==> src/rtl/game_pkg.sv <==
// Shared constants for the game front end: channel map, idle levels and the
// edge-classification helper used by the debounce channels.
package game_pkg;

  localparam int CH_COUNT = 4;

  localparam int CH_LEFT  = 0;
  localparam int CH_RIGHT = 1;
  localparam int CH_JUMP  = 2;
  localparam int CH_START = 3;

  localparam logic [3:0] IDLE_MASK_DEFAULT = 4'b1100;

  // True when a level moves off the reference value (press if ref is idle).
  function automatic logic leaves_level(input logic ref_level, input logic cur_level,
                                        input logic nxt_level);
    return (cur_level == ref_level) && (nxt_level != ref_level);
  endfunction

endpackage

==> src/rtl/input_conditioner_if.sv <==
// Board-input / conditioned-output bundle between the input conditioner and
// the game logic that consumes it.
interface input_conditioner_if;
  import game_pkg::*;

  logic [CH_COUNT-1:0] raw_in;
  logic [CH_COUNT-1:0] level_out;
  logic [CH_COUNT-1:0] press_pulse;
  logic [CH_COUNT-1:0] release_pulse;
  logic                dir_conflict;

  modport master (
    output raw_in,
    input  level_out, press_pulse, release_pulse, dir_conflict
  );

  modport slave (
    input  raw_in,
    output level_out, press_pulse, release_pulse, dir_conflict
  );

endinterface

==> src/rtl/debounce_channel.sv <==
// One input channel: two-flop synchronizer, run-length debounce counter and a
// registered press/release pulse pair.
module debounce_channel
  import game_pkg::*;
#(
  parameter int   DEBOUNCE_CYCLES = 250000,
  parameter logic IDLE_LEVEL      = 1'b0
) (
  input  logic clk,
  input  logic rst,
  input  logic i_raw,
  output logic o_level,
  output logic o_next_level,
  output logic o_press,
  output logic o_release
);

  localparam int                CNT_W    = $clog2(DEBOUNCE_CYCLES);
  localparam logic [CNT_W-1:0]  CNT_LAST = CNT_W'(DEBOUNCE_CYCLES - 1);

  logic             r_sync1;
  logic             r_sync2;
  logic             r_stable;
  logic             r_press;
  logic             r_release;
  logic [CNT_W-1:0] r_cnt;
  logic [CNT_W-1:0] w_cnt_next;
  logic             w_stable_next;

  // Count consecutive samples that disagree with the accepted level; accept at terminal count.
  always_comb begin
    w_cnt_next    = '0;
    w_stable_next = r_stable;
    if (r_sync2 == r_stable) begin
      w_cnt_next = '0;
    end else if (r_cnt == CNT_LAST) begin
      w_stable_next = r_sync2;
      w_cnt_next    = '0;
    end else begin
      w_cnt_next = r_cnt + CNT_W'(1);
    end
  end

  // Synchronizer, debounce state and edge pulses.
  always_ff @(posedge clk or posedge rst) begin
    if (rst) begin
      r_sync1   <= IDLE_LEVEL;
      r_sync2   <= IDLE_LEVEL;
      r_stable  <= IDLE_LEVEL;
      r_cnt     <= '0;
      r_press   <= 1'b0;
      r_release <= 1'b0;
    end else begin
      r_sync1   <= i_raw;
      r_sync2   <= r_sync1;
      r_stable  <= w_stable_next;
      r_cnt     <= w_cnt_next;
      r_press   <= leaves_level(IDLE_LEVEL, r_stable, w_stable_next);
      r_release <= leaves_level(~IDLE_LEVEL, r_stable, w_stable_next);
    end
  end

  assign o_level      = r_stable;
  assign o_next_level = w_stable_next;
  assign o_press      = r_press;
  assign o_release    = r_release;

endmodule

==> src/rtl/input_conditioner.sv <==
// Board input front end: one debounce channel per key/switch plus the
// left/right conflict flag, all in the vga_clock domain.
module input_conditioner
  import game_pkg::*;
#(
  parameter int                DEBOUNCE_CYCLES = 250000,
  parameter int                NUM_CH          = 4,
  parameter logic [NUM_CH-1:0] IDLE_MASK       = IDLE_MASK_DEFAULT
) (
  input  logic                vga_clock,
  input  logic                reset,
  input_conditioner_if.slave  bus
);

  logic [NUM_CH-1:0] w_level;
  logic [NUM_CH-1:0] w_next_level;
  logic [NUM_CH-1:0] w_press;
  logic [NUM_CH-1:0] w_release;
  logic              r_dir_conflict;

  for (genvar g = 0; g < NUM_CH; g++) begin : g_ch
    debounce_channel #(
      .DEBOUNCE_CYCLES (DEBOUNCE_CYCLES),
      .IDLE_LEVEL      (IDLE_MASK[g])
    ) u_ch (
      .clk          (vga_clock),
      .rst          (reset),
      .i_raw        (bus.raw_in[g]),
      .o_level      (w_level[g]),
      .o_next_level (w_next_level[g]),
      .o_press      (w_press[g]),
      .o_release    (w_release[g])
    );
  end

  // Conflict tracks the accepted levels so it moves on the same edge as level_out.
  always_ff @(posedge vga_clock or posedge reset) begin
    if (reset) begin
      r_dir_conflict <= 1'b0;
    end else begin
      r_dir_conflict <= w_next_level[CH_LEFT] & w_next_level[CH_RIGHT];
    end
  end

  assign bus.level_out     = w_level;
  assign bus.press_pulse   = w_press;
  assign bus.release_pulse = w_release;
  assign bus.dir_conflict  = r_dir_conflict;

endmodule

==> src/flat_wrapper.sv <==
// flat-port wrapper written by rule: the top's interface ports become plain ports
module input_conditioner_flat import game_pkg::*;
#(
  parameter int                DEBOUNCE_CYCLES = 250000,
  parameter int                NUM_CH          = 4,
  parameter logic [NUM_CH-1:0] IDLE_MASK       = IDLE_MASK_DEFAULT
)
  (vga_clock, reset, bus_raw_in, bus_level_out, bus_press_pulse, bus_release_pulse, bus_dir_conflict);
  input_conditioner_if bus_i ();
  input  logic vga_clock;
  input  logic reset;
  input wire logic [$bits(bus_i.raw_in)-1:0] bus_raw_in;
  output wire logic [$bits(bus_i.level_out)-1:0] bus_level_out;
  output wire logic [$bits(bus_i.press_pulse)-1:0] bus_press_pulse;
  output wire logic [$bits(bus_i.release_pulse)-1:0] bus_release_pulse;
  output wire logic [$bits(bus_i.dir_conflict)-1:0] bus_dir_conflict;
  assign bus_i.raw_in = bus_raw_in;
  assign bus_level_out = bus_i.level_out;
  assign bus_press_pulse = bus_i.press_pulse;
  assign bus_release_pulse = bus_i.release_pulse;
  assign bus_dir_conflict = bus_i.dir_conflict;
  input_conditioner #(.DEBOUNCE_CYCLES(DEBOUNCE_CYCLES), .NUM_CH(NUM_CH), .IDLE_MASK(IDLE_MASK)) u_core (.vga_clock(vga_clock), .reset(reset), .bus(bus_i));
endmodule
==> config.mk <==
export PLATFORM = ihp-sg13g2
export DESIGN_NAME = input_conditioner_flat
export DESIGN_NICKNAME = d
export VERILOG_FILES = /design/src/rtl/game_pkg.sv /design/src/rtl/input_conditioner_if.sv /design/src/rtl/debounce_channel.sv /design/src/rtl/input_conditioner.sv /design/src/flat_wrapper.sv
export SDC_FILE = /design/constraint.sdc
export NUM_CORES = 1
export LEC_CHECK = 0
export CAP_MARGIN = 20
export CORE_MARGIN = 20
export CORE_UTILIZATION = 51
export DETAILED_ROUTE_END_ITERATION = 12
export DONT_BUFFER_PORTS = 1
export GPL_TIMING_DRIVEN = 0
export PLACE_DENSITY = 0.72
export RECOVER_POWER = 50
export SETUP_SLACK_MARGIN = 0.5
export SYNTH_ARGS = -nofsm -noshare
export SYNTH_HDL_FRONTEND = slang
export SYNTH_SLANG_ARGS = --single-unit
==> constraint.sdc <==
create_clock -name vga_clock -period 2.26 [get_ports vga_clock]
set_input_delay 0.452 -clock vga_clock [delete_from_list [all_inputs] [get_ports vga_clock]]
set_output_delay 0.452 -clock vga_clock [all_outputs]
set_load 0.1 [all_outputs]
Word-level counts from Yosys, hierarchy flattened
Cells that the tools add are included.
Word-level totals
  register bits: 93
  input port bits: 6
  word-level logic and storage cells: 70
Operators by class
  add/sub/neg operators: 4
  eq/ne operators: 8
  muxes and demuxes: 16
  bitwise operators: 9
  reduce and logical (&&, ||, !) cells: 8
Operators by type and width (number)
  18-bit two-way mux: 8
  18-bit by 1-bit adder with 18-bit output (second input constant): 4
  18-bit equality test (second input constant): 4
  1-bit logical AND: 8
  1-bit two-way mux: 8
  1-bit inverter: 8
  1-bit equality test: 4
  1-bit AND: 1

Logic depth before layout (Yosys ltp)
  depth after elaboration: 5
  depth in mapped cells: 6
  depth with buffers taken out: 5

Cells and area by module
Synthesis repeated with hierarchy kept, for this count alone.
Second synthesis, totals
  cell total of the unflattened synthesis: 445
  area, all modules: 8119.4 µm²
By module, submodules not included
  debounce_channel (u_core.g_ch[0].u_ch ...): instances 2, cells each 111, area an instance 2035.8 µm², seq. area each 1126.7 µm²
  debounce_channel (u_core.g_ch[2].u_ch ...): instances 2, cells each 110, area an instance 1992.2 µm², seq. area each 1126.7 µm²
  input_conditioner: instances 1, cells each 3, area an instance 63.5 µm², seq. area each 49.0 µm²

Least setup slack after synthesis
Ideal clock, no wire load.
  kind: register to register
  start point: reg u_core.g_ch[0].u_ch.r_cnt[0]
  end point: reg u_core.g_ch[0].u_ch.r_cnt[13]
  arrival time: 1046 ps
  data required time: 2138 ps
  slack: 1092 ps
  stages on the path, launching flop included: 6
  path buffers: 0
  clock period less this slack: 1168 ps
  cells stage by stage: dfrbpq_1 nand4_1 nor3_1 nand4_1 xor2_1 nor2_1
On the way
  cells in the longest elaborated chain, start to end: 3
  elaborated cells between the ends (all ways): 4
  those cells by class: add/sub (1); eq/ne (1); mux (2)
RTL lines
  from (decl): line debounce_channel.sv:26  | logic [CNT_W-1:0] r_cnt;
  from (signal assigned): line debounce_channel.sv:57  | r_cnt <= w_cnt_next;
  18-bit by 1-bit adder with 18-bit output / 18-bit equality test (equally long branches): line debounce_channel.sv:40, debounce_channel.sv:36
  18-bit two-way mux (*): line debounce_channel.sv:36  | end else if (r_cnt == CNT_LAST) begin
  18-bit two-way mux (*): line debounce_channel.sv:34  | if (r_sync2 == r_stable) begin
  net u_core.g_ch[0].u_ch.w_cnt_next[13]: line debounce_channel.sv:27  | logic [CNT_W-1:0] w_cnt_next;
Mark *: on every way through the listed nets, which the timed path passes. The rest lies on a longest branch.

Worst setup path after layout
  start point: reg u_core.g_ch[2].u_ch.r_stable
  end point: out bus_level_out[2]
RTL lines
  from (decl): line debounce_channel.sv:23  | logic r_stable;
  from (signal assigned): line debounce_channel.sv:56  | r_stable <= w_stable_next;
  to (decl): line flat_wrapper.sv:13  | output wire logic [$bits(bus_i.level_out)-1:0] bus_level_out;
No word-level cell between the ends.

==> results summary <==
The flow ran to the end, but the final reports show violations. The final reports fail on max-fanout violations. The fraction of final layout cells with drive strength greater than 1 is 4.18%. The core area is 14300 µm².

Summed over all layers, the global routing overflow is 0. The post-synthesis sequential area ratio came out at 59.8%. The final number of max-transition violations came out at 0. The fraction of the cycle the final worst path needs came out at 61.5%. The largest clock skew in the final design came out at 0.00790 ns. The via count of the first global-routing pass came out at 2908. The worst slack after detailed placement came out at 0.876 ns. The maximum clock frequency came out at 720 MHz. The antenna violation net count after detailed routing came out at 0. The maximum vdd drop is 0.00464 V.

The clock latency reported for the late side of the worst-skew pair came out at 0.33 ns. Port buffering added 0 buffers. The number of violations of the max-capacitance limit is 0. Net switching is 13.4% of the power. The post-CTS clock slew at the launch and capture registers of the worst setup and hold paths is 0.03 ns. The sink count of the clock tree came out at 93. The tree is rooted in a sg13g2_buf_4.

The antenna diode count came out at 0. The path class of the tightest hold or removal check is in2reg. The number of cells produced by synthesis came out at 412.

The number of max-fanout violations in the final report is 1. The highest fanout seen on the critical path is 4. The cell-internal power came out at 2.80 mW. The count of unique library cells instantiated by Yosys came out at 21. Setup slack closes at 0.871 ns. The leakage power of the design is 420 nW. The transition time of the tightest slew-check pin is 0.427 ns. Summing over every cut layer, the via total after detailed routing is 2795. Routability-driven placement finished with a final weighted congestion of 0.486. The sum of routed wire segments on Metal2 came out at 5.52 mm. The part of the total power dissipated in sequential elements is 69.8%. The clock passes through at most 2 buffers. STA classifies the critical path endpoint as an output port.

The clock group share of total power is 28.3%. The wire length per cell is 21.7 µm. After detailed routing, the total wire length is 9.87 mm. The average footprint of a synthesized cell came out at 18.5 µm². The kind of critical path is reg2out. The global-route total usage across every layer came out at 5.45%. The hold violation count in the final report was 0. The total half-perimeter wirelength after legalization and detailed placement is 7.33 mm. In this run, the combinational gates consume 1.9% of the power. The worst setup path is launched from a flip-flop. The post-detailed-route via-to-cell ratio came out at 6.14. The final net count is 460. For the worst setup path, the data arrival time is 0.94 ns. The total negative slack for setup checks came out at 0 ns. The number of synthesis warnings is 1. The post-cts resize count came out at 0. The pin count of the biggest net entering global routing came out at 17.

The total CTS buffers came out at 17. The worst hold slack is 0.150 ns. The number of endpoints failing setup at the final stage came out at 0. The post-cts hold buffer count came out at 0. The initial antenna violation count is 0. The Metal4 routed wirelength is 157 µm. Summed over all nets, wire length on Metal3 after detailed routing comes to 4.20 mm.

The starting utilization of the core area came out at 53.3%. The die footprint is 26300 µm². CTS built an H-tree with a depth of 4. The first global-routing pass estimated 16.8 mm of wire. The synthesized flop and latch total is 93.

Summing every instance area after synthesis gives 7620 µm². In the routed design, unresolved DRC markers number 0. Measured along the y axis, the die boundary spans 162 µm.

The first TritonRoute pass finished after 4 iterations. TritonCTS built the clock tree. Setup repair after global routing left no endpoint under its margin. Tap insertion was completed with 0 tapcells. The synthesized netlist net count is 418. 19 I/O pins were placed. The initial detailed-routing violation count came out at 196.

At the worst endpoint, the required time is 1.81 ns. For this design the ratio of total power to cell area is 395 nW/µm². The initialized floorplan defines 31 standard-cell rows. The design draws 3.24 mW. The time the final worst path needs with I/O delays and setup is 1.39 ns. The worst slew margin relative to its limit is 83.0%. In this run the power spent charging and discharging nets is 435 µW. The overall die width came out at 162 µm. The area growth from synthesis to final layout came out at 7.55%. The count of buffers added by post-CTS timing repair for setup is 0.
==> state kept, by name, summed over array words and instances, names as in the netlist <==
signal                      flops
u_core.g_ch.u_ch.r_cnt         72
u_core.g_ch.u_ch.o_level        4
u_core.g_ch.u_ch.o_press        4
u_core.g_ch.u_ch.o_release      4
u_core.g_ch.u_ch.r_sync1        4
u_core.g_ch.u_ch.r_sync2        4
u_core.bus.dir_conflict         1
==> cells in the mapped netlist <==
cell type / count / area (µm²)
sg13g2_xnor2_1: 43 / 624
sg13g2_nor4_2: 1 / 21.8
sg13g2_mux2_1: 2 / 36.3
sg13g2_nor2_1: 83 / 602
sg13g2_nand4_1: 18 / 196
sg13g2_buf_1: 16 / 116
sg13g2_nor3_1: 18 / 163
sg13g2_dfrbpq_1: 93 / 4560
sg13g2_or2_1: 1 / 9.07
sg13g2_and2_1: 1 / 9.07
sg13g2_and4_1: 5 / 72.6
sg13g2_o21ai_1: 2 / 18.1
sg13g2_nand2_1: 27 / 196
sg13g2_and3_1: 2 / 25.4
sg13g2_nand2b_1: 3 / 27.2
sg13g2_nor2b_1: 1 / 9.07
sg13g2_xor2_1: 29 / 421
sg13g2_buf_2: 1 / 9.07
sg13g2_nand3_1: 20 / 181
sg13g2_inv_1: 32 / 174
sg13g2_nor4_1: 14 / 152
==> critical path, cell delays in order, from the launching register on <==
cell             delay (ns)
sg13g2_dfrbpq_1        0.20
sg13g2_inv_1           0.05
sg13g2_buf_1           0.35
==> layout make-up <==
cell class | count | area (µm²)
fill | 729 | 6090
inverter | 32 | 174
multi-input combinational | 270 | 2770
clock buffer | 17 | 392
timing repair buffer | 23 | 167
sequential | 93 | 4560
clock inverter | 3 | 16.3
buffer | 17 | 125
==> final timing paths <==
| check | start | end | slack [ns] | cells past startpoint |
|---|---|---|---|---|
| max in group asynchronous | reset | u_core.g_ch[0].u_ch.o_level | 1.43 | 4 |
| min in group asynchronous | reset | u_core.g_ch[0].u_ch.r_cnt[8] | 0.53 | 3 |
| max reg2reg | u_core.g_ch[0].u_ch.r_cnt[0] | u_core.g_ch[0].u_ch.r_cnt[17] | 0.89 | 5 |
| min | bus_raw_in[1] | u_core.g_ch[1].u_ch.r_sync1 | 0.15 | 0 |
| max | u_core.g_ch[2].u_ch.o_level | bus_level_out[2] | 0.87 | 2 |
| min reg2reg | u_core.g_ch[2].u_ch.r_sync1 | u_core.g_ch[2].u_ch.r_sync2 | 0.19 | 0 |
==> placed cells by master, fill, tap and decap left out <==
cell,n
sg13g2_and2_1,1
sg13g2_nand4_1,18
sg13g2_nand2b_1,3
sg13g2_buf_2,1
sg13g2_and4_1,5
sg13g2_nor2b_1,1
sg13g2_inv_1,35
sg13g2_nand3_1,20
sg13g2_nor3_1,18
sg13g2_mux2_1,2
sg13g2_and3_1,2
sg13g2_buf_8,16
sg13g2_nor2_1,83
sg13g2_buf_4,1
sg13g2_xnor2_1,43
sg13g2_xor2_1,29
sg13g2_nand2_1,27
sg13g2_buf_1,39
sg13g2_nor4_1,14
sg13g2_or2_1,1
sg13g2_o21ai_1,2
sg13g2_nor4_2,1
sg13g2_dfrbpq_1,93
==> logic make-up after synthesis <==
logic type | Yosys count | synth area share [%]
AO/OA/AOI/OAI | 2 | 0.238
AND/OR/NAND/NOR | 194 | 21.9
flip-flops | 93 | 59.8
multiplexers | 2 | 0.476
XOR/XNOR | 72 | 13.7
buffers and inverters | 49 | 3.93
==> power groups by stage <==
stage          registers, mW  clock network [mW]  logic (mW)
5_1_grt                 2.26               0.998      0.0693
3_5_place_dp            2.28                   0      0.0622
3_3_place_gp            2.28                   0      0.0514
2_1_floorplan           2.28                   0      0.0403
4_1_cts                 2.26               0.943      0.0628
6_report                2.26               0.916      0.0612
==> metrics by stage <==
step,cells,util (%),area (µm²)
finish,455,57.4,8200
global route,455,57.4,8200
CTS,455,57.4,8200
detailed placement,435,54.5,7790
global placement,412,53.4,7620
floorplan,412,-,7620
==> layer usage <==
metal,vias up,global-route usage (%),part of all wire [%]
Metal1,1500,-,-
Metal2,1250,14.0,56
Metal3,45,8.45,43
Metal4,0,0,1.6
Metal5,-,0,0
No activity file was read; power rests on OpenSTA's default activity.
